## config.mk

```make
export PLATFORM = asap7
export DESIGN_NAME = id_ex_operand_stage_flat
export DESIGN_NICKNAME = d
export VERILOG_FILES = /design/src/rtl/riscv_pkg.sv /design/src/rtl/id_ex_operand_stage_if.sv /design/src/rtl/operand_bypass.sv /design/src/rtl/id_ex_operand_stage.sv /design/src/flat_wrapper.sv
export SDC_FILE = /design/constraint.sdc
export NUM_CORES = 1
export LEC_CHECK = 0
export BUFFER_PORTS_ARGS = -buffer_cell BUFx2_ASAP7_75t_R
export CAP_MARGIN = 40
export CORE_UTILIZATION = 43
export CORNER = BC
export CTS_CLUSTER_SIZE = 28
export DETAILED_ROUTE_END_ITERATION = 8
export PLACE_DENSITY = 0.84
export SLEW_MARGIN = 5
export SYNTH_ARGS = -nofsm -noshare
export SYNTH_HDL_FRONTEND = slang
export SYNTH_SLANG_ARGS = --single-unit
```

## constraint.sdc

```tcl
# times in ps, capacitances in fF
create_clock -name clk -period 380 [get_ports clk]
set_clock_uncertainty 20 [all_clocks]
set_input_delay 114 -clock clk [delete_from_list [all_inputs] [get_ports clk]]
set_output_delay 114 -clock clk [all_outputs]
set_load 5 [all_outputs]
```

## src/rtl/riscv_pkg.sv

```systemverilog
// Shared constants and types for the decode-stage operand logic.
//   XLEN       datapath width
//   CTRL_W     width of the opaque decoded control bundle
//   REG_X0     index of the hard-wired zero register
//   fwd_sel_e  which source an operand was resolved from
package riscv_pkg;

    localparam int XLEN   = 32;
    localparam int CTRL_W = 16;

    localparam logic [4:0] REG_X0 = 5'd0;

    typedef enum logic [2:0] {
        FWD_ZERO,
        FWD_EX,
        FWD_MEM,
        FWD_WB,
        FWD_RF
    } fwd_sel_e;

endpackage

```

## src/rtl/id_ex_operand_stage_if.sv

```systemverilog
// Bus between the decode logic / pipeline neighbours and the ID/EX operand stage.
//   master : decoder, register file and later stages (drive ID, RF data, forwarding, flush)
//   slave  : the operand stage (drives RF addresses, stall, ID/EX register, stall counter)
interface id_ex_operand_stage_if
    import riscv_pkg::*;
();

    logic              id_valid;
    logic [XLEN-1:0]   id_pc;
    logic [4:0]        id_rs1;
    logic [4:0]        id_rs2;
    logic              id_use_rs1;
    logic              id_use_rs2;
    logic [4:0]        id_rd;
    logic              id_rd_wen;
    logic [XLEN-1:0]   id_imm;
    logic [CTRL_W-1:0] id_ctrl;

    logic [4:0]        rf_rs1;
    logic [4:0]        rf_rs2;
    logic [XLEN-1:0]   rf_rs1_v;
    logic [XLEN-1:0]   rf_rs2_v;

    logic              ex_fwd_vld;
    logic [XLEN-1:0]   ex_fwd_val;
    logic              mem_wen;
    logic [4:0]        mem_rd;
    logic              mem_fwd_vld;
    logic [XLEN-1:0]   mem_fwd_val;
    logic              wb_wen;
    logic [4:0]        wb_rd;
    logic [XLEN-1:0]   wb_rd_v;

    logic              ex_flush;
    logic              id_stall;

    logic              ex_valid;
    logic [XLEN-1:0]   ex_pc;
    logic [XLEN-1:0]   ex_imm;
    logic [XLEN-1:0]   ex_rs1_v;
    logic [XLEN-1:0]   ex_rs2_v;
    logic [4:0]        ex_rd;
    logic              ex_rd_wen;
    logic [CTRL_W-1:0] ex_ctrl;
    logic [31:0]       stall_cnt;

    modport master (
        output id_valid, id_pc, id_rs1, id_rs2, id_use_rs1, id_use_rs2,
               id_rd, id_rd_wen, id_imm, id_ctrl,
               rf_rs1_v, rf_rs2_v,
               ex_fwd_vld, ex_fwd_val, mem_wen, mem_rd, mem_fwd_vld, mem_fwd_val,
               wb_wen, wb_rd, wb_rd_v, ex_flush,
        input  rf_rs1, rf_rs2, id_stall,
               ex_valid, ex_pc, ex_imm, ex_rs1_v, ex_rs2_v, ex_rd, ex_rd_wen,
               ex_ctrl, stall_cnt
    );

    modport slave (
        input  id_valid, id_pc, id_rs1, id_rs2, id_use_rs1, id_use_rs2,
               id_rd, id_rd_wen, id_imm, id_ctrl,
               rf_rs1_v, rf_rs2_v,
               ex_fwd_vld, ex_fwd_val, mem_wen, mem_rd, mem_fwd_vld, mem_fwd_val,
               wb_wen, wb_rd, wb_rd_v, ex_flush,
        output rf_rs1, rf_rs2, id_stall,
               ex_valid, ex_pc, ex_imm, ex_rs1_v, ex_rs2_v, ex_rd, ex_rd_wen,
               ex_ctrl, stall_cnt
    );

endinterface

```

## src/rtl/operand_bypass.sv

```systemverilog
// Resolves one source operand: picks the youngest in-flight producer of the
// register, else the register-file value.
//   idx/rf_v            source index and register-file data
//   ex_* / mem_* / wb_* producer state of the three later stages
//   val                 resolved operand
//   sel                 source the operand came from
//   hazard              selected producer has not produced its final value yet
module operand_bypass
    import riscv_pkg::*;
(
    input  logic [4:0]      idx,
    input  logic [XLEN-1:0] rf_v,
    input  logic            ex_valid,
    input  logic            ex_rd_wen,
    input  logic [4:0]      ex_rd,
    input  logic            ex_fwd_vld,
    input  logic [XLEN-1:0] ex_fwd_val,
    input  logic            mem_wen,
    input  logic [4:0]      mem_rd,
    input  logic            mem_fwd_vld,
    input  logic [XLEN-1:0] mem_fwd_val,
    input  logic            wb_wen,
    input  logic [4:0]      wb_rd,
    input  logic [XLEN-1:0] wb_rd_v,
    output logic [XLEN-1:0] val,
    output fwd_sel_e        sel,
    output logic            hazard
);

    // EX wins even when its value is not final: an older MEM/WB value for
    // the same register would be stale, so the stage must wait instead.
    always_comb begin
        sel    = FWD_RF;
        val    = rf_v;
        hazard = 1'b0;
        if (idx == REG_X0) begin
            sel = FWD_ZERO;
            val = '0;
        end else if (ex_valid && ex_rd_wen && (ex_rd == idx)) begin
            sel    = FWD_EX;
            val    = ex_fwd_val;
            hazard = ~ex_fwd_vld;
        end else if (mem_wen && (mem_rd == idx)) begin
            sel    = FWD_MEM;
            val    = mem_fwd_val;
            hazard = ~mem_fwd_vld;
        end else if (wb_wen && (wb_rd == idx)) begin
            // register file only absorbs the WB write at the next edge
            sel = FWD_WB;
            val = wb_rd_v;
        end
    end

endmodule

```

## src/rtl/id_ex_operand_stage.sv

```systemverilog
// Decode-stage operand resolution, load-use stall and the ID/EX pipeline register.
//   clk   core clock
//   rst   synchronous active-high reset
//   bus   slave side of id_ex_operand_stage_if (ID inputs, RF port, forwarding,
//         flush, stall, ID/EX register outputs, stall counter)
module id_ex_operand_stage
    import riscv_pkg::*;
(
    input  logic                  clk,
    input  logic                  rst,
    id_ex_operand_stage_if.slave  bus
);

    logic              ex_valid_q;
    logic [XLEN-1:0]   ex_pc_q;
    logic [XLEN-1:0]   ex_imm_q;
    logic [XLEN-1:0]   ex_rs1_v_q;
    logic [XLEN-1:0]   ex_rs2_v_q;
    logic [4:0]        ex_rd_q;
    logic              ex_rd_wen_q;
    logic [CTRL_W-1:0] ex_ctrl_q;
    logic [31:0]       stall_cnt_q;

    logic [XLEN-1:0]   rs1_val;
    logic [XLEN-1:0]   rs2_val;
    fwd_sel_e          rs1_sel;
    fwd_sel_e          rs2_sel;
    logic              rs1_haz;
    logic              rs2_haz;
    logic              rs1_wait;
    logic              rs2_wait;
    logic              stall;

    assign bus.rf_rs1 = bus.id_rs1;
    assign bus.rf_rs2 = bus.id_rs2;

    operand_bypass u_byp_rs1 (
        .idx         (bus.id_rs1),
        .rf_v        (bus.rf_rs1_v),
        .ex_valid    (ex_valid_q),
        .ex_rd_wen   (ex_rd_wen_q),
        .ex_rd       (ex_rd_q),
        .ex_fwd_vld  (bus.ex_fwd_vld),
        .ex_fwd_val  (bus.ex_fwd_val),
        .mem_wen     (bus.mem_wen),
        .mem_rd      (bus.mem_rd),
        .mem_fwd_vld (bus.mem_fwd_vld),
        .mem_fwd_val (bus.mem_fwd_val),
        .wb_wen      (bus.wb_wen),
        .wb_rd       (bus.wb_rd),
        .wb_rd_v     (bus.wb_rd_v),
        .val         (rs1_val),
        .sel         (rs1_sel),
        .hazard      (rs1_haz)
    );

    operand_bypass u_byp_rs2 (
        .idx         (bus.id_rs2),
        .rf_v        (bus.rf_rs2_v),
        .ex_valid    (ex_valid_q),
        .ex_rd_wen   (ex_rd_wen_q),
        .ex_rd       (ex_rd_q),
        .ex_fwd_vld  (bus.ex_fwd_vld),
        .ex_fwd_val  (bus.ex_fwd_val),
        .mem_wen     (bus.mem_wen),
        .mem_rd      (bus.mem_rd),
        .mem_fwd_vld (bus.mem_fwd_vld),
        .mem_fwd_val (bus.mem_fwd_val),
        .wb_wen      (bus.wb_wen),
        .wb_rd       (bus.wb_rd),
        .wb_rd_v     (bus.wb_rd_v),
        .val         (rs2_val),
        .sel         (rs2_sel),
        .hazard      (rs2_haz)
    );

    // Only EX and MEM producers can be pending; operands that are not read never wait.
    assign rs1_wait = bus.id_use_rs1 && rs1_haz && (rs1_sel inside {FWD_EX, FWD_MEM});
    assign rs2_wait = bus.id_use_rs2 && rs2_haz && (rs2_sel inside {FWD_EX, FWD_MEM});

    // A redirect kills the ID instruction, so there is nothing left to wait for.
    assign stall        = ~rst && bus.id_valid && (rs1_wait || rs2_wait) && ~bus.ex_flush;
    assign bus.id_stall = stall;

    always_ff @(posedge clk) begin
        if (rst) begin
            ex_valid_q  <= 1'b0;
            ex_pc_q     <= '0;
            ex_imm_q    <= '0;
            ex_rs1_v_q  <= '0;
            ex_rs2_v_q  <= '0;
            ex_rd_q     <= '0;
            ex_rd_wen_q <= 1'b0;
            ex_ctrl_q   <= '0;
            stall_cnt_q <= '0;
        end else if (bus.ex_flush) begin
            ex_valid_q  <= 1'b0;
            ex_rd_wen_q <= 1'b0;
        end else if (stall) begin
            ex_valid_q  <= 1'b0;
            ex_rd_wen_q <= 1'b0;
            stall_cnt_q <= stall_cnt_q + 32'd1;
        end else begin
            ex_valid_q  <= bus.id_valid;
            ex_pc_q     <= bus.id_pc;
            ex_imm_q    <= bus.id_imm;
            ex_rs1_v_q  <= rs1_val;
            ex_rs2_v_q  <= rs2_val;
            ex_rd_q     <= bus.id_rd;
            ex_rd_wen_q <= bus.id_valid && bus.id_rd_wen;
            ex_ctrl_q   <= bus.id_ctrl;
        end
    end

    assign bus.ex_valid  = ex_valid_q;
    assign bus.ex_pc     = ex_pc_q;
    assign bus.ex_imm    = ex_imm_q;
    assign bus.ex_rs1_v  = ex_rs1_v_q;
    assign bus.ex_rs2_v  = ex_rs2_v_q;
    assign bus.ex_rd     = ex_rd_q;
    assign bus.ex_rd_wen = ex_rd_wen_q;
    assign bus.ex_ctrl   = ex_ctrl_q;
    assign bus.stall_cnt = stall_cnt_q;

endmodule

```

## src/flat_wrapper.sv

```systemverilog
// flat-port wrapper written by rule: the top's interface ports become plain ports
module id_ex_operand_stage_flat import riscv_pkg::*;
  (clk, rst, bus_id_valid, bus_id_pc, bus_id_rs1, bus_id_rs2, bus_id_use_rs1, bus_id_use_rs2, bus_id_rd, bus_id_rd_wen, bus_id_imm, bus_id_ctrl, bus_rf_rs1_v, bus_rf_rs2_v, bus_ex_fwd_vld, bus_ex_fwd_val, bus_mem_wen, bus_mem_rd, bus_mem_fwd_vld, bus_mem_fwd_val, bus_wb_wen, bus_wb_rd, bus_wb_rd_v, bus_ex_flush, bus_rf_rs1, bus_rf_rs2, bus_id_stall, bus_ex_valid, bus_ex_pc, bus_ex_imm, bus_ex_rs1_v, bus_ex_rs2_v, bus_ex_rd, bus_ex_rd_wen, bus_ex_ctrl, bus_stall_cnt);
  id_ex_operand_stage_if bus_i ();
  input  logic clk;
  input  logic rst;
  input wire logic [$bits(bus_i.id_valid)-1:0] bus_id_valid;
  input wire logic [$bits(bus_i.id_pc)-1:0] bus_id_pc;
  input wire logic [$bits(bus_i.id_rs1)-1:0] bus_id_rs1;
  input wire logic [$bits(bus_i.id_rs2)-1:0] bus_id_rs2;
  input wire logic [$bits(bus_i.id_use_rs1)-1:0] bus_id_use_rs1;
  input wire logic [$bits(bus_i.id_use_rs2)-1:0] bus_id_use_rs2;
  input wire logic [$bits(bus_i.id_rd)-1:0] bus_id_rd;
  input wire logic [$bits(bus_i.id_rd_wen)-1:0] bus_id_rd_wen;
  input wire logic [$bits(bus_i.id_imm)-1:0] bus_id_imm;
  input wire logic [$bits(bus_i.id_ctrl)-1:0] bus_id_ctrl;
  input wire logic [$bits(bus_i.rf_rs1_v)-1:0] bus_rf_rs1_v;
  input wire logic [$bits(bus_i.rf_rs2_v)-1:0] bus_rf_rs2_v;
  input wire logic [$bits(bus_i.ex_fwd_vld)-1:0] bus_ex_fwd_vld;
  input wire logic [$bits(bus_i.ex_fwd_val)-1:0] bus_ex_fwd_val;
  input wire logic [$bits(bus_i.mem_wen)-1:0] bus_mem_wen;
  input wire logic [$bits(bus_i.mem_rd)-1:0] bus_mem_rd;
  input wire logic [$bits(bus_i.mem_fwd_vld)-1:0] bus_mem_fwd_vld;
  input wire logic [$bits(bus_i.mem_fwd_val)-1:0] bus_mem_fwd_val;
  input wire logic [$bits(bus_i.wb_wen)-1:0] bus_wb_wen;
  input wire logic [$bits(bus_i.wb_rd)-1:0] bus_wb_rd;
  input wire logic [$bits(bus_i.wb_rd_v)-1:0] bus_wb_rd_v;
  input wire logic [$bits(bus_i.ex_flush)-1:0] bus_ex_flush;
  output wire logic [$bits(bus_i.rf_rs1)-1:0] bus_rf_rs1;
  output wire logic [$bits(bus_i.rf_rs2)-1:0] bus_rf_rs2;
  output wire logic [$bits(bus_i.id_stall)-1:0] bus_id_stall;
  output wire logic [$bits(bus_i.ex_valid)-1:0] bus_ex_valid;
  output wire logic [$bits(bus_i.ex_pc)-1:0] bus_ex_pc;
  output wire logic [$bits(bus_i.ex_imm)-1:0] bus_ex_imm;
  output wire logic [$bits(bus_i.ex_rs1_v)-1:0] bus_ex_rs1_v;
  output wire logic [$bits(bus_i.ex_rs2_v)-1:0] bus_ex_rs2_v;
  output wire logic [$bits(bus_i.ex_rd)-1:0] bus_ex_rd;
  output wire logic [$bits(bus_i.ex_rd_wen)-1:0] bus_ex_rd_wen;
  output wire logic [$bits(bus_i.ex_ctrl)-1:0] bus_ex_ctrl;
  output wire logic [$bits(bus_i.stall_cnt)-1:0] bus_stall_cnt;
  assign bus_i.id_valid = bus_id_valid;
  assign bus_i.id_pc = bus_id_pc;
  assign bus_i.id_rs1 = bus_id_rs1;
  assign bus_i.id_rs2 = bus_id_rs2;
  assign bus_i.id_use_rs1 = bus_id_use_rs1;
  assign bus_i.id_use_rs2 = bus_id_use_rs2;
  assign bus_i.id_rd = bus_id_rd;
  assign bus_i.id_rd_wen = bus_id_rd_wen;
  assign bus_i.id_imm = bus_id_imm;
  assign bus_i.id_ctrl = bus_id_ctrl;
  assign bus_i.rf_rs1_v = bus_rf_rs1_v;
  assign bus_i.rf_rs2_v = bus_rf_rs2_v;
  assign bus_i.ex_fwd_vld = bus_ex_fwd_vld;
  assign bus_i.ex_fwd_val = bus_ex_fwd_val;
  assign bus_i.mem_wen = bus_mem_wen;
  assign bus_i.mem_rd = bus_mem_rd;
  assign bus_i.mem_fwd_vld = bus_mem_fwd_vld;
  assign bus_i.mem_fwd_val = bus_mem_fwd_val;
  assign bus_i.wb_wen = bus_wb_wen;
  assign bus_i.wb_rd = bus_wb_rd;
  assign bus_i.wb_rd_v = bus_wb_rd_v;
  assign bus_i.ex_flush = bus_ex_flush;
  assign bus_rf_rs1 = bus_i.rf_rs1;
  assign bus_rf_rs2 = bus_i.rf_rs2;
  assign bus_id_stall = bus_i.id_stall;
  assign bus_ex_valid = bus_i.ex_valid;
  assign bus_ex_pc = bus_i.ex_pc;
  assign bus_ex_imm = bus_i.ex_imm;
  assign bus_ex_rs1_v = bus_i.ex_rs1_v;
  assign bus_ex_rs2_v = bus_i.ex_rs2_v;
  assign bus_ex_rd = bus_i.ex_rd;
  assign bus_ex_rd_wen = bus_i.ex_rd_wen;
  assign bus_ex_ctrl = bus_i.ex_ctrl;
  assign bus_stall_cnt = bus_i.stall_cnt;
  id_ex_operand_stage u_core (.clk(clk), .rst(rst), .bus(bus_i));
endmodule
```

## asap7_excerpts/config.mk

```make
# From asap7/config.mk (excerpt)
# The design's config.mk overrides what is set with ?=.
export DONT_USE_CELLS          = *x1p*_ASAP7* *xp*_ASAP7*
export DONT_USE_CELLS          += SDF* ICG*
export PLACE_DENSITY ?= 0.60
export MIN_ROUTING_LAYER       ?= M2
export MIN_CLK_ROUTING_LAYER   ?= M4
export MAX_ROUTING_LAYER       ?= M7
```

## asap7_excerpts/tech.lef

```lef
# From asap7/lef/asap7_tech_1x_201209.lef (excerpt)
LAYER M1
  TYPE ROUTING ;
  DIRECTION VERTICAL ;
  PITCH 0.036 ;
  WIDTH 0.018 ;
END M1
LAYER M2
  TYPE ROUTING ;
  DIRECTION HORIZONTAL ;
  WIDTH 0.018 ;
  PITCH 0.045 0.036 ;
END M2
LAYER M3
  TYPE ROUTING ;
  DIRECTION VERTICAL ;
  PITCH 0.036 ;
  WIDTH 0.018 ;
END M3
LAYER M4
  TYPE ROUTING ;
  DIRECTION HORIZONTAL ;
  PITCH 0.048 ;
  WIDTH 0.024 ;
END M4
LAYER M5
  TYPE ROUTING ;
  DIRECTION VERTICAL ;
  PITCH 0.048 ;
  WIDTH 0.024 ;
END M5
LAYER M6
  TYPE ROUTING ;
  DIRECTION HORIZONTAL ;
  PITCH 0.064 ;
  WIDTH 0.032 ;
END M6
LAYER M7
  TYPE ROUTING ;
  DIRECTION VERTICAL ;
  PITCH 0.064 ;
  WIDTH 0.032 ;
  TYPE ROUTING ;
  DIRECTION VERTICAL ;
END M7
# From asap7/lef/asap7sc7p5t_28_R_1x_220121a.lef (excerpt)
SITE asap7sc7p5t
  CLASS CORE ;
  SIZE 0.054 BY 0.270 ;
END asap7sc7p5t
```

## asap7_excerpts/setRC.tcl

```tcl
# From asap7/setRC.tcl (excerpt)
# kohm/um and fF/um, for estimates until the routed wires are extracted.
set_layer_rc -layer M2 -resistance 4.62311E-02 -capacitance 1.84542E-01
set_layer_rc -layer M3 -resistance 3.63251E-02 -capacitance 1.53955E-01
set_layer_rc -layer M4 -resistance 2.03083E-02 -capacitance 1.89434E-01
set_layer_rc -layer M5 -resistance 1.93005E-02 -capacitance 1.71593E-01
set_layer_rc -layer M6 -resistance 1.18619E-02 -capacitance 1.76146E-01
set_layer_rc -layer M7 -resistance 1.25311E-02 -capacitance 1.47030E-01
set_wire_rc -signal -resistance 3.23151E-02 -capacitance 1.73323E-01
set_wire_rc -clock -resistance 5.13971E-02 -capacitance 1.44549E-01
```

## asap7_excerpts/cells.lib

```liberty
/* Parts of the Liberty data used for synthesis and timing (excerpt, values as in the source). It
   holds, for a selection of cell families, the type with the most instances after synthesis (run
   1). Some cells of the worst setup path after layout (run 1) are included. Delay tables are given
   for some arcs of that path, cut to the rows and columns near its slews and loads. Further tables
   are examples, with their first few index points only. Units and nominal conditions, the same in
   each file, are given once. Other cells, attributes and tables are omitted. */
/* asap7/lib/NLDM/asap7sc7p5t_AO_RVT_FF_nldm_211120.lib.gz */
library (asap7sc7p5t_AO_RVT_FF_nldm_211120) {
  delay_model : table_lookup;
  capacitive_load_unit (1,ff);
  leakage_power_unit : "1pW";
  time_unit : "1ps";
  voltage_unit : "1V";
  nom_temperature : 0;
  nom_voltage : 0.77;
  operating_conditions (PVT_0P77V_0C) {
    process : 1;
    temperature : 0;
    voltage : 0.77;
  }
  cell (AO32x1_ASAP7_75t_R) {
    area : 0.11664;
    leakage_power () {
      value : 81.0493;
    }
    pin (Y) {
      direction : output;
      function : "(A1 * A2 * A3) + (B1 * B2)";
    }
    pin (A1) {
      direction : input;
      capacitance : 0.555933;
    }
    pin (A2) {
      direction : input;
      capacitance : 0.469737;
    }
    pin (A3) {
      direction : input;
      capacitance : 0.517448;
    }
    pin (B1) {
      direction : input;
      capacitance : 0.485909;
    }
    pin (B2) {
      direction : input;
      capacitance : 0.443089;
    }
  }
}
/* asap7/lib/NLDM/asap7sc7p5t_INVBUF_RVT_FF_nldm_220122.lib.gz */
library (asap7sc7p5t_INVBUF_RVT_FF_nldm_211120) {
  lu_table_template (delay_template_7x7_x1) {
    variable_1 : input_net_transition;
    variable_2 : total_output_net_capacitance;
  }
  cell (BUFx2_ASAP7_75t_R) {
    area : 0.0729;
    leakage_power () {
      value : 86.9786;
    }
    pin (Y) {
      direction : output;
      function : "A";
    }
    pin (A) {
      direction : input;
      capacitance : 0.577042;
    }
  }
  cell (INVx1_ASAP7_75t_R) {
    area : 0.04374;
    leakage_power () {
      value : 32.6162;
    }
    pin (Y) {
      direction : output;
      function : "!A";
    }
    pin (A) {
      direction : input;
      capacitance : 0.683716;
    }
  }
  cell (INVx2_ASAP7_75t_R) {
    area : 0.05832;
    pin (Y) {
      direction : output;
      function : "!A";
      timing () {
        related_pin : "A";
        timing_sense : negative_unate;
        timing_type : combinational;
        cell_fall (delay_template_7x7_x1) {
          index_1 ("20, 40");
          index_2 ("1.44, 2.88, 5.76");
          values ( \
            "7.02784, 9.84565, 14.151", \
            "8.81972, 12.6278, 18.3764" \
          );
        }
      }
    }
    pin (A) {
      direction : input;
      capacitance : 1.32045;
    }
  }
}
/* asap7/lib/NLDM/asap7sc7p5t_OA_RVT_FF_nldm_211120.lib.gz */
library (asap7sc7p5t_OA_RVT_FF_nldm_211120) {
  lu_table_template (delay_template_7x7_x1) {
    variable_1 : input_net_transition;
    variable_2 : total_output_net_capacitance;
  }
  power_lut_template (power_template_7x7_x1) {
    variable_1 : input_transition_time;
    variable_2 : total_output_net_capacitance;
  }
  cell (OA21x2_ASAP7_75t_R) {
    area : 0.10206;
    leakage_power () {
      value : 118.393;
    }
    pin (Y) {
      direction : output;
      function : "(A1 * B) + (A2 * B)";
      internal_power () {
        related_pin : "B";
        when : "(!A1 * A2)";
        rise_power (power_template_7x7_x1) {
          index_1 ("5, 10");
          index_2 ("1.44, 2.88");
          values ( \
            "0.2211, 0.231332", \
            "0.215092, 0.224645" \
          );
        }
      }
    }
    pin (A1) {
      direction : input;
      capacitance : 0.618357;
    }
    pin (A2) {
      direction : input;
      capacitance : 0.64849;
    }
    pin (B) {
      direction : input;
      capacitance : 0.636321;
    }
  }
  cell (OAI21x1_ASAP7_75t_R) {
    area : 0.11664;
    pin (Y) {
      direction : output;
      function : "(!A1 * !A2) + (!B)";
      timing () {
        related_pin : "A1";
        timing_sense : negative_unate;
        timing_type : combinational;
        cell_rise (delay_template_7x7_x1) {
          index_1 ("5, 10, 20");
          index_2 ("1.44, 2.88");
          values ( \
            "9.54004, 13.247", \
            "11.0154, 14.7337", \
            "13.9745, 17.9575" \
          );
        }
      }
    }
    pin (A1) {
      direction : input;
      capacitance : 1.23921;
    }
    pin (A2) {
      direction : input;
      capacitance : 1.07892;
    }
    pin (B) {
      direction : input;
      capacitance : 1.37889;
    }
  }
}
/* asap7/lib/NLDM/asap7sc7p5t_SIMPLE_RVT_FF_nldm_211120.lib.gz */
library (asap7sc7p5t_SIMPLE_RVT_FF_nldm_250407) {
  lu_table_template (delay_template_7x7) {
    variable_1 : input_net_transition;
    variable_2 : total_output_net_capacitance;
  }
  cell (AND4x1_ASAP7_75t_R) {
    area : 0.10206;
    pin (Y) {
      direction : output;
      function : "(A * B * C * D)";
      timing () {
        related_pin : "D";
        timing_sense : positive_unate;
        timing_type : combinational;
        cell_rise (delay_template_7x7) {
          index_1 ("5, 10, 20");
          index_2 ("1.44, 2.88, 5.76, 11.52");
          values ( \
            "24.4278, 29.2699, 37.665, 53.196", \
            "25.022, 29.858, 38.2563, 53.791", \
            "26.0617, 30.894, 39.2961, 54.8279" \
          );
        }
      }
    }
    pin (A) {
      direction : input;
      capacitance : 0.65759;
    }
    pin (B) {
      direction : input;
      capacitance : 0.613859;
    }
    pin (C) {
      direction : input;
      capacitance : 0.612111;
    }
    pin (D) {
      direction : input;
      capacitance : 0.630056;
    }
  }
  cell (NAND3x1_ASAP7_75t_R) {
    area : 0.16038;
    pin (Y) {
      direction : output;
      function : "(!A) + (!B) + (!C)";
      timing () {
        related_pin : "A";
        timing_sense : negative_unate;
        timing_type : combinational;
        cell_fall (delay_template_7x7) {
          index_1 ("20, 40");
          index_2 ("0.72, 1.44");
          values ( \
            "7.79301, 10.0802", \
            "9.18388, 12.2122" \
          );
        }
      }
    }
    pin (A) {
      direction : input;
      capacitance : 1.42068;
    }
    pin (B) {
      direction : input;
      capacitance : 1.38196;
    }
    pin (C) {
      direction : input;
      capacitance : 1.33341;
    }
  }
  cell (XOR2x2_ASAP7_75t_R) {
    area : 0.16038;
    pin (Y) {
      direction : output;
      function : "(A * !B) + (!A * B)";
      timing () {
        related_pin : "B";
        timing_sense : non_unate;
        timing_type : combinational;
        cell_rise (delay_template_7x7) {
          index_1 ("5, 10, 20");
          index_2 ("1.44, 2.88");
          values ( \
            "23.7563, 26.3745", \
            "25.3921, 28.0178", \
            "28.3523, 30.9757" \
          );
        }
      }
    }
    pin (A) {
      direction : input;
      capacitance : 0.995826;
    }
    pin (B) {
      direction : input;
      capacitance : 1.08174;
    }
  }
}
/* asap7/lib/NLDM/asap7sc7p5t_SEQ_RVT_FF_nldm_220123.lib */
library (asap7sc7p5t_SEQ_RVT_FF_nldm_220123) {
  power_lut_template (passive_power_template_7x1) {
    variable_1 : input_transition_time;
  }
  cell (DFFHQNx1_ASAP7_75t_R) {
    area : 0.2916;
    leakage_power () {
      value : 150.698;
    }
    pin (QN) {
      direction : output;
      function : "IQN";
    }
    pin (CLK) {
      direction : input;
      capacitance : 0.52201;
      internal_power () {
        when : "(!D * !QN)";
        fall_power (passive_power_template_7x1) {
          index_1 ("5, 10, 20");
          values ( \
            "0.729938, 0.724046, 0.718802" \
          );
        }
      }
    }
    pin (D) {
      direction : input;
      capacitance : 0.62135;
    }
    ff (IQN,IQNN) {
      clocked_on : "CLK";
      next_state : "!D";
    }
  }
}
```

---- Use of the excerpt's cells after synthesis (run 1) ----
instances and area
  cell type         count  area of all instances (um^2)
  OA21x2            252    25.719
  INVx1             196    8.573
  DFFHQNx1          183    53.363
  AO32x1            128    14.930
  BUFx2             87     6.342
  OAI21x1           10     1.166
  AND4x1            7      0.714
  NAND3x1           5      0.802
  XOR2x2            4      0.642
  INVx2             2      0.117
  other types (29)  324    36.858
  total             1,198  149.226

---- Cell delays on the worst setup path of the routed design (run 1) ----
Loads are pin plus wire capacitance. Wire resistance can move a delay away from a plain table lookup.
launch
  path kind ............................... input to output
  arrival at the input port ............... 114.0 ps
arcs
  cell type  pins     edges         wire delay to the input (ps)  input transition (ps)  output load (fF)  cell delay (ps)
  BUFx6f     A to Y   fall to fall  0.2                           0.8                    3.90              10.7
  XOR2x2     B to Y   fall to rise  0.3                           6.9                    0.85              23.3
  AND4x1     D to Y   rise to rise  0.1                           7.3                    2.89              29.5
  NAND3x1    A to Y   rise to fall  0.3                           23.5                   0.50              7.3
  OA211x2    C to Y   fall to fall  0.0                           10.8                   2.17              30.4
  OAI21x1    A1 to Y  fall to rise  0.2                           13.1                   2.61              14.9
  INVx2      A to Y   rise to fall  0.5                           21.7                   2.63              9.4
  BUFx6f     A to Y   fall to fall  0.3                           12.0                   5.28              15.1
end of the path
  data arrival time ....................... 256.9 ps
  data required time ...................... 246.0 ps
  path slack .............................. -10.9 ps

==> qor.yml, run 1 <==
floorplan:
  row_count: 68
  die_h_um: 20.63
  dieWidth_um: 20.63
  die_area_um2: 425.5
  initial_utilization_pct: 43.75
  ios: 470
  core-area_um2: 341.1
sta:
  whs_ps: 20.89
  finalCriticalPeriod_ps: 390.9
  setup_viol: 1
  finalCritPeriodShare_pct: 102.9
  rsz0062_at_grt: "true"
  fmax_ghz: 2.558
  fin_ws_ps: -10.93
  timing.final.hold_violations: 0
  worstMarginPinSlew_ps: 242.7
  relSlewSlack_pct: 24.15
  final_max_slew_viol_count: 0
run_status:
  outcome: "finished, violations left"
  violations: "setup timing"
cts:
  clock_sinks: 183
  root_buffer: "BUFx4"
  cts_tree: "done"
  htree_levels: 4
  clk_latency_ps: 66
  clkTransAtPathRegs_ps: 15
  cts.path.max_buffers: 2
  cts_buffers: 17
routing:
  via_count: 14440
  ant_nets: 0
  wl_per_cell_um: 2.784
  drcViolationCount: 0
  route.final.wire_length_mm: 4.963
  drt_iter0_markers: 396
  dr.pass1.iters: 4
  viasPerCell: 8.099
logic_synthesis:
  postSynthCellCount: 1198
  yosysWarnings: 1
  synth_cell_type_count: 39
  yosysSeqAreaShare_pct: 35.76
  ys_seq_elements: 183
  syn_nets: 1474
  synthArstFlopShare_pct: 0
  avgSynthCellArea_um2: 0.1246
  ys.flop_type: "DFFHQNx1"
  synth_area_um2: 149.2
global_routing:
  grt_max_degree: 110
  grtUsageTotal_pct: 13.60
  gr-total-overflow: 0
  grt_pass1_wl_mm: 7.297
  use_m3_pct: 25.59
  use_m4_pct: 7.044
  grt_use_m2_pct: 28.06
  grt_pass1_vias: 13100
  busiest_layer: "M2"
critical_path:
  critPathRequiredTime_ps: 246
  r2r-start: "u_core.bus.ex_rd[4]"
  crit_fanout: 4
  crit_path_end_kind: "output port"
  r2r-end: "u_core.bus.ex_imm[14]"
  startpoint_type: "input port"
  critPathKind: "input port to output port"
  r2r_slack_ps: 79
  cp.arrival_ps: 257
  r2r.worst_path.cells: 9
pwr:
  max-vdd-ir-drop_mv: 4.410
  p_leak_nw: 119.0
  p_per_area_nw_per_um2: 10020
layout:
  nNetsFinal: 1910
  antenna_cells: 0
  nFillCells: 1640
  area_delta_synth_final_pct: 28.62
  final_layout_size_suffix_gt1_share_pct: 56.41
  seq_area_um2: 53.41
  multi_input_area_um2: 76.84
  stdcell_area_um2: 191.9
min_path:
  worstHoldPathCells: 1
  hold_start: "u_core.bus.stall_cnt[13]"
  holdPathEnd: "u_core.bus.stall_cnt[13]"
  hp-class: "register to register"
placement:
  port_buffers: 469
  gp_congestion: 0.6064
  place_area_um2: 184.4
  hpwl_mm: 3.773
job:
  drv_cap: 0
[cell type report]
cell class              instances  share of cell area, %
clock buffers                  19                  2.043
clock inverters                13                  1.314
inverters                     198                  4.558
multi-input cells             694                  40.03
flip-flops and latches        183                  27.83
well taps                     136                  2.066
repair buffers                540                  22.16
[worst max-delay path, stage by stage]
cell	delay (ps)
BUFx6f	11
XOR2x2	23
AND4x1	29
NAND3x1	7
OA211x2	30
OAI21x1	15
INVx2	9
BUFx6f	15
[how the worst max path moves through the flow]
stage	startpoint	to	cells after the start
finish	bus_id_rs2[4]	bus_id_stall	8
CTS	u_core.bus.ex_rd[0]	bus_id_stall	6
detailed placement	bus_id_rs1[4]	bus_id_stall	8
global placement	bus_id_rs1[4]	bus_id_stall	8
floorplan	bus_id_rs1[0]	bus_id_stall	8
global route	u_core.bus.ex_rd[0]	bus_id_stall	7
[through the flow]
step / utilization, % / setup TNS [ps] / power (mW) / std cells / setup slack [ps]
after global routing: 56.28 / -15.35 / 1.963 / 1783 / -15.35
final: 56.28 / -10.93 / 1.924 / 1783 / -10.93
after CTS: 56.25 / -8.874 / 1.922 / 1782 / -8.874
after floorplan: - / -32.06 / 1.127 / 1198 / -32.06
after detailed placement: 54.05 / -47.99 / 1.288 / 1746 / -26.12
after global placement: 54.05 / -24.82 / 1.284 / 1746 / -24.82
[synthesized netlist by cell type (all sizes together) (4+ instances only)]
library cell	instances	area, um2
AND4	7	0.7144
DFFHQN	183	53.36
NAND3	5	0.8019
OA211	12	1.400
NOR2	15	1.371
OR2	7	0.6124
OA21	252	25.72
OR3	16	1.400
OAI21	10	1.166
AND3	49	4.287
XNOR2	19	3.047
AO221	65	9.477
AOI211	4	0.6998
AO32	128	14.93
XOR2	7	1.166
AOI21	9	1.050
AO21	9	0.7873
INV	198	8.690
AND2	48	4.257
OR5	5	0.5832
OR4	11	1.137
NAND2	7	0.6124
BUF	123	10.34
[cell usage in the layout, fill, tap and decap left out, types with 2 or more instances in the layout]
master / Yosys / final
BUFx2: 87 / 459
OA21x2: 252 / 252
INVx1: 196 / 193
DFFHQNx1: 183 / 180
AO32x1: 128 / 128
AO221x1: 65 / 65
AND3x1: 49 / 49
BUFx3: 20 / 49
AND2x2: 47 / 47
BUFx6f: 13 / 31
XNOR2x2: 19 / 19
OR3x1: 16 / 16
BUFx10: 0 / 16
NOR2x1: 14 / 14
OA211x2: 12 / 12
OR4x1: 10 / 10
OAI21x1: 10 / 10
AOI21x1: 9 / 9
AO21x1: 9 / 9
NAND2x1: 7 / 7
OR2x2: 7 / 7
AND4x1: 7 / 7
NAND3x1: 5 / 5
OR5x1: 5 / 5
INVx3: 0 / 4
INVx2: 2 / 4
AOI211x1: 4 / 4
XOR2x2: 4 / 4
XOR2x1: 3 / 3
INVx6: 0 / 3
CKINVDCx5p33: 0 / 3
DFFHQNx2: 0 / 3
OA222x2: 2 / 2
INVx8: 0 / 2
[power by group]
group | internal (mW) | switching (mW)
Clock | 0.322 | 0.325
Combinational | 0.238 | 0.252
Sequential | 0.771 | 0.0144
Total | 1.33 | 0.592
[flip-flops by register name, summed over array words and instances (netlist names)]
signal,count
u_core.bus.ex_pc,32
u_core.bus.ex_imm,32
u_core.bus.ex_rd_wen,1
u_core.bus.stall_cnt,32
u_core.bus.ex_valid,1
u_core.bus.ex_rs1_v,32
u_core.bus.ex_rs2_v,32
u_core.bus.ex_ctrl,16
u_core.bus.ex_rd,5
[layer usage]
| layer | vias to the layer above | wire (um) | share of wire [%] |
|---|---|---|---|
| M1 | 5188 | - | - |
| M2 | 7227 | 1478 | 30 |
| M3 | 1654 | 2189 | 44 |
| M4 | 365 | 903 | 18 |
| M5 | 6 | 388 | 7.8 |
| M6 | 0 | 3 | 0.060 |
| M7 | - | 0 | 0 |
[what timing repair did]
item / 4_1_cts / 5_1_grt
hold buffers: 0 / 0
resized for setup: 29 / 0
setup endpoints to repair: 1 / 1
setup buffers: 4 / 1
hold endpoints to repair: 0 / 0
pin swaps: 16 / 3
[logic make-up (layout without fill, tap and decap cells)]
family	Yosys count	count (layout)	share of synthesized area [%]
AOI/OAI and AO/OA	495	495	37.71
xor gates and xnor gates	26	26	2.824
buffers and inverters	321	770	12.75
DFF	183	183	35.76
and+or+nand+nor	173	173	10.95
No activity file was read; power rests on OpenSTA's default activity.
==> run 2, diff against run 1 <==
BUFFER_PORTS_ARGS = default   (was -buffer_cell BUFx2_ASAP7_75t_R)
CTS_BUF_LIST = BUFx8_ASAP7_75t_R   (was default)
CTS_CLUSTER_SIZE = 40   (was 28)
DONT_BUFFER_PORTS = 1   (was default)
PLACE_DENSITY = 0.71   (was 0.84)
==> qor.yml, run 2 (same netlist as run 1, synthesis figures left out) <==
run_status:
  outcome: "complete, no violations"
global_routing:
  grt_max_degree: 111  # +0.91%
  grt_pass1_wl_mm: 6.445  # -12%
  grtUsageTotal_pct: 12.36  # -1.2 points
  grt_pass1_vias: 10510  # -20%
  gr-total-overflow: 0  # unchanged
routing:
  dr.pass1.iters: 4  # unchanged
  via_count: 11930  # -17%
  drt_iter0_markers: 483  # +22%
  drcViolationCount: 0  # unchanged
  route.final.wire_length_mm: 4.568  # -8.0%
  viasPerCell: 9.244  # +14%
  wl_per_cell_um: 3.541  # +27%
  ant_nets: 0  # unchanged
min_path:
  worstHoldPathCells: 1  # unchanged
  hp-class: "register to register"
sta:
  relSlewSlack_pct: 28.82  # +4.7 points
  timing.final.hold_violations: 0  # unchanged
  fmax_ghz: 2.662  # +4.1%
  finalCriticalPeriod_ps: 375.7  # -15.28 ps
  setup_viol: 0  # -1
  final_max_slew_viol_count: 0  # unchanged
  worstMarginPinSlew_ps: 227.8  # -14.93 ps
  rsz0062_at_grt: "false"
  finalCritPeriodShare_pct: 98.86  # -4.0 points
  final.setup.tns_ps: 0  # +10.93 ps
placement:
  hpwl_mm: 3.446  # -8.7%
  place_area_um2: 147.9  # -20%
  dp_cells: 1257  # -28%
  port_buffers: 0  # -100%
  gp_congestion: 0.5904  # -2.6%
critical_path:
  crit_path_end_kind: "output port"
  r2r_slack_ps: 63  # -16 ps
  r2r-start: "u_core.bus.ex_rd[3]"
  startpoint: "bus_id_rs2[4]"
  r2r.worst_path.cells: 8  # -1
  critPathKind: "input port to output port"
  crit_fanout: 5  # +1
  crit_path_top_delay_cell: "AND4x1"
  startpoint_type: "input port"
  r2r-end: "u_core.bus.ex_rs2_v[24]"
  endpoint: "bus_id_stall"
  cp_slowest_stage_delay_ps: 29  # about the same
  critPathRequiredTime_ps: 246  # about the same
  cp.arrival_ps: 242  # -15 ps
  path_cells: "XOR2x2, AND4x1, AND2x2, OA211x2, OAI21x1, INVx2"
cts:
  clkTransAtPathRegs_ps: 18  # +3 ps
  clock_sinks: 183  # unchanged
  hold_buffers: 0  # unchanged
  cts.path.max_buffers: 2  # unchanged
  clk_latency_ps: 53  # -14 ps
  cts_tree: "done"
  cts_buffers: 17  # unchanged
  htree_levels: 4  # unchanged
  root_buffer: "BUFx8"
pwr:
  total_power_mw: 1.698  # -12%
  max-vdd-ir-drop_mv: 4.215  # -4.4%
  p_leak_nw: 92.38  # -22%
  p_per_area_nw_per_um2: 11020  # +9.9%
job:
  drv_cap: 0  # unchanged
layout:
  layout_commonest_cell: "OA21x2"
  layout_common_cells: "252 x OA21x2, 194 x INVx1, 183 x DFFHQNx1"
  final_cells: 1290  # -28%
  area_delta_synth_final_pct: 3.274
  nNetsFinal: 1417  # -26%
  antenna_cells: 0  # unchanged
  final_layout_size_suffix_gt1_share_pct: 37.44  # -19 points
  stdcell_area_um2: 154.1  # -20%
floorplan:
  die_h_um: 20.63  # unchanged
  ios: 470  # unchanged
  die_area_um2: 425.5  # unchanged
  row_count: 68  # unchanged
  dieWidth_um: 20.63  # unchanged
  initial_utilization_pct: 43.75  # unchanged
  core-area_um2: 341.1  # unchanged
==> run 2: how the worst min path moves through the flow <==
stage	to	from
final	u_core.bus.stall_cnt[13]	u_core.bus.stall_cnt[13]
after global placement	u_core.bus.stall_cnt[13]	u_core.bus.stall_cnt[13]
after CTS	u_core.bus.stall_cnt[13]	u_core.bus.stall_cnt[13]
after detailed placement	u_core.bus.stall_cnt[13]	u_core.bus.stall_cnt[13]
after floorplan	u_core.bus.stall_cnt[13]	u_core.bus.stall_cnt[13]
after global routing	u_core.bus.stall_cnt[13]	u_core.bus.stall_cnt[13]
==> run 2: repair_timing <==
action                     4_1_cts  5_1_grt
setup buffers                    1        0
pin swaps                        0        0
gates resized for setup          0        1
setup endpoints to repair        1        1
hold endpoints to repair         0        0
==> run 2: stage by stage <==
stage               worst slack (ps)  utilization, %  hold slack, ps
floorplan                     -32.06               -           17.34
global placement               7.243           43.38           19.20
detailed placement             7.044           43.38           19.67
CTS                            2.670           45.18           19.96
global route                  0.4329           45.19           22.06
finish                         4.349           45.19           20.02
==> run 2: worst max-delay path, delay by kind of cell <==
family                 cells  cell delay [ps]
AO/OA/AOI/OAI              2               33
AND/OR/NAND/NOR            2               47
XOR/XNOR                   1               25
buffers and inverters      1               17
==> run 2: per-layer routing <==
metal	GRT usage, %	vias to the layer above	wire (um)
M1	-	4203	-
M2	22.69	6047	1274
M7	0	-	0
M4	9.921	380	933
M5	7.548	10	473
M6	0.3969	4	16
M3	21.42	1281	1869
==> run 2: cell type report <==
class	count	area, um2
fillers	1649	186.9
multi-input cells	694	76.84
clock inverters	15	3.091
inverters	198	8.719
clock buffers	17	2.974
repair buffers	47	5.161
well taps	136	3.966
flip-flops and latches	183	53.36
==> run 2: report_power, final <==
group	leakage [nW]	switching, mW	internal (mW)
registers	29.6	0.0139	0.770
logic	58.7	0.202	0.145
clock network	4.14	0.326	0.242
total	92.4	0.542	1.16
==> run 3, diff against run 2 <==
PLACE_DENSITY = default   (was 0.71)
PLACE_DENSITY_LB_ADDON = 0.3   (was default)
==> qor.yml, run 3 (same netlist as run 1, synthesis figures left out) <==
sta:
  fmax_ghz: 2.675  # +0.50%
  final_max_slew_viol_count: 0  # unchanged
  worstMarginPinSlew_ps: 132.4  # -95.38 ps
  setup_viol: 0  # unchanged
  finalCriticalPeriod_ps: 373.8  # -1.857 ps
  relSlewSlack_pct: 58.63  # +30 points
  timing.final.hold_violations: 0  # unchanged
  finalCritPeriodShare_pct: 98.37  # -0.49 points
  rsz0062_at_grt: "false"
critical_path:
  critPathKind: "input port to output port"
  r2r-end: "u_core.bus.ex_pc[24]"
  r2r_slack_ps: 60  # -3 ps
  cp_top_family: "compound AO/OA/AOI/OAI gates"
  critPathRequiredTime_ps: 246  # about the same
  cp.arrival_ps: 240  # -2 ps
  crit_path_top_delay_cell: "OA211x2"
  r2r-start: "u_core.bus.ex_rd[4]"
  crit_buf_inv: 2  # +1
  crit_fanout: 7  # +2
  path_depth: 6  # unchanged
  cp_slowest_stage_delay_ps: 31  # +2 ps
  startpoint_type: "input port"
  crit_path_end_kind: "output port"
  path_cells: "INVx1, AO222x2, OR4x1, OA211x2, OAI21x1, INVx2"
  r2r.worst_path.cells: 10  # +2
pwr:
  intPower_mw: 1.157  # about the same
  p_clk_share_pct: 33.3  # about the same
  seq_power_share_pct: 46.5  # +0.3 points
  p_sw_uw: 529.0  # -2.3%
  total_power_mw: 1.686  # -0.71%
  p_leak_nw: 91.86  # -0.56%
  max-vdd-ir-drop_mv: 4.426  # +5.0%
  p_per_area_nw_per_um2: 10980  # -0.38%
  pwr-share-comb_pct: 20.2  # -0.2 points
  sw_frac_of_total_pct: 31.38  # -0.51 points
cts:
  htree_levels: 4  # unchanged
  hold_buffers: 0  # unchanged
  clk_latency_ps: 52  # about the same
  clkTransAtPathRegs_ps: 15  # -3 ps
  clock_sinks: 183  # unchanged
  root_buffer: "BUFx8"
  cts_tree: "done"
  cts_buffers: 17  # unchanged
  cts.path.max_buffers: 2  # unchanged
placement:
  hpwl_mm: 3.473  # +0.80%
  place_area_um2: 147.5  # -0.28%
  gp_congestion: 0.6017  # +1.9%
  port_buffers: 0  # unchanged
job:
  drv_cap: 0  # unchanged
min_path:
  hold_start: "u_core.bus.stall_cnt[21]"
  holdPathEnd: "u_core.bus.stall_cnt[21]"
  hp-class: "register to register"
  worstHoldPathCells: 1  # unchanged
routing:
  wl_per_cell_um: 3.660  # +3.4%
  wl_m4_um: 891  # -4.5%
  m3_length_mm: 1.957  # +4.7%
  viasPerCell: 9.280  # +0.39%
  dr.pass1.iters: 4  # unchanged
  drcViolationCount: 0  # unchanged
  ant_nets: 0  # unchanged
  drt_iter0_markers: 415  # -14%
  m2Wirelength_mm: 1.434  # +13%
  route.final.wire_length_mm: 4.722  # +3.4%
  via_count: 11970  # +0.39%
floorplan:
  die_area_um2: 425.5  # unchanged
  dieWidth_um: 20.63  # unchanged
  row_count: 68  # unchanged
  ios: 470  # unchanged
  die_h_um: 20.63  # unchanged
  core-area_um2: 341.1  # unchanged
  initial_utilization_pct: 43.75  # unchanged
global_routing:
  grt_pass1_wl_mm: 6.647  # +3.1%
  gr-total-overflow: 0  # unchanged
  grt_pass1_vias: 10370  # -1.4%
  grtUsageTotal_pct: 12.82  # +0.45 points
  grt_max_degree: 68  # -39%
layout:
  area_delta_synth_final_pct: 2.931
  layout_common_cells: "252 x OA21x2, 194 x INVx1, 183 x DFFHQNx1"
  layout_commonest_cell: "OA21x2"
  nNetsFinal: 1417  # unchanged
  antenna_cells: 0  # unchanged
  stdcell_area_um2: 153.6  # -0.33%
  final_layout_size_suffix_gt1_share_pct: 37.44  # unchanged
run_status:
  outcome: "complete, no violations"
## run 3: power by group through the flow
stage | Sequential, mW | Clock, mW | Combinational, mW
after CTS | 0.784 | 0.567 | 0.339
after global routing | 0.785 | 0.590 | 0.351
after detailed placement | 0.808 | 0 | 0.338
after global placement | 0.808 | 0 | 0.337
final | 0.784 | 0.561 | 0.341
after floorplan | 0.807 | 0 | 0.320
## run 3: how the worst max path moves through the flow
stage	start	end	slack (ps)
after floorplan	bus_id_rs1[0]	bus_id_stall	-32
after global placement	bus_id_rs2[4]	u_core.bus.ex_pc[29]	6
after detailed placement	bus_id_rs2[4]	u_core.bus.ex_imm[7]	6
after CTS	u_core.bus.ex_rd[1]	bus_id_stall	2
after global routing	u_core.bus.ex_rd[4]	bus_id_stall	0.05
final	bus_id_rs1[4]	bus_id_stall	6
## run 3: cell type report
cell class	count	area (um2)
sequential	183	53.36
tap	136	3.966
inverter	198	8.719
timing repair buffer	47	4.753
fill	1735	187.5
multi-input combinational	694	76.84
clock buffer	18	3.149
clock inverter	14	2.814
## run 3: metrics by stage
stage | hold slack, ps | setup slack, ps | util, % | std cells | setup TNS [ps]
2_1_floorplan | 17.34 | -32.06 | - | 1198 | -32.06
3_3_place_gp | 18.86 | 6.252 | 43.26 | 1257 | 0
3_5_place_dp | 20.51 | 6.352 | 43.26 | 1257 | 0
4_1_cts | 20.81 | 1.664 | 45.03 | 1290 | 0
5_1_grt | 22.37 | 0.04946 | 45.04 | 1290 | 0
6_report | 21.44 | 6.206 | 45.04 | 1290 | 0
## run 3: routing by layer
layer  share of wire (%)  track usage, %
M4                    19           10.06
M2                    30           24.22
M3                    41           22.56
M6                     0               0
M7                     0               0
M5                   9.3           7.056
## run 3: repair_timing
item                                    4_1_cts  5_1_grt
resized for setup                             0        1
setup buffers                                 1        0
endpoints found under the setup margin        1        1
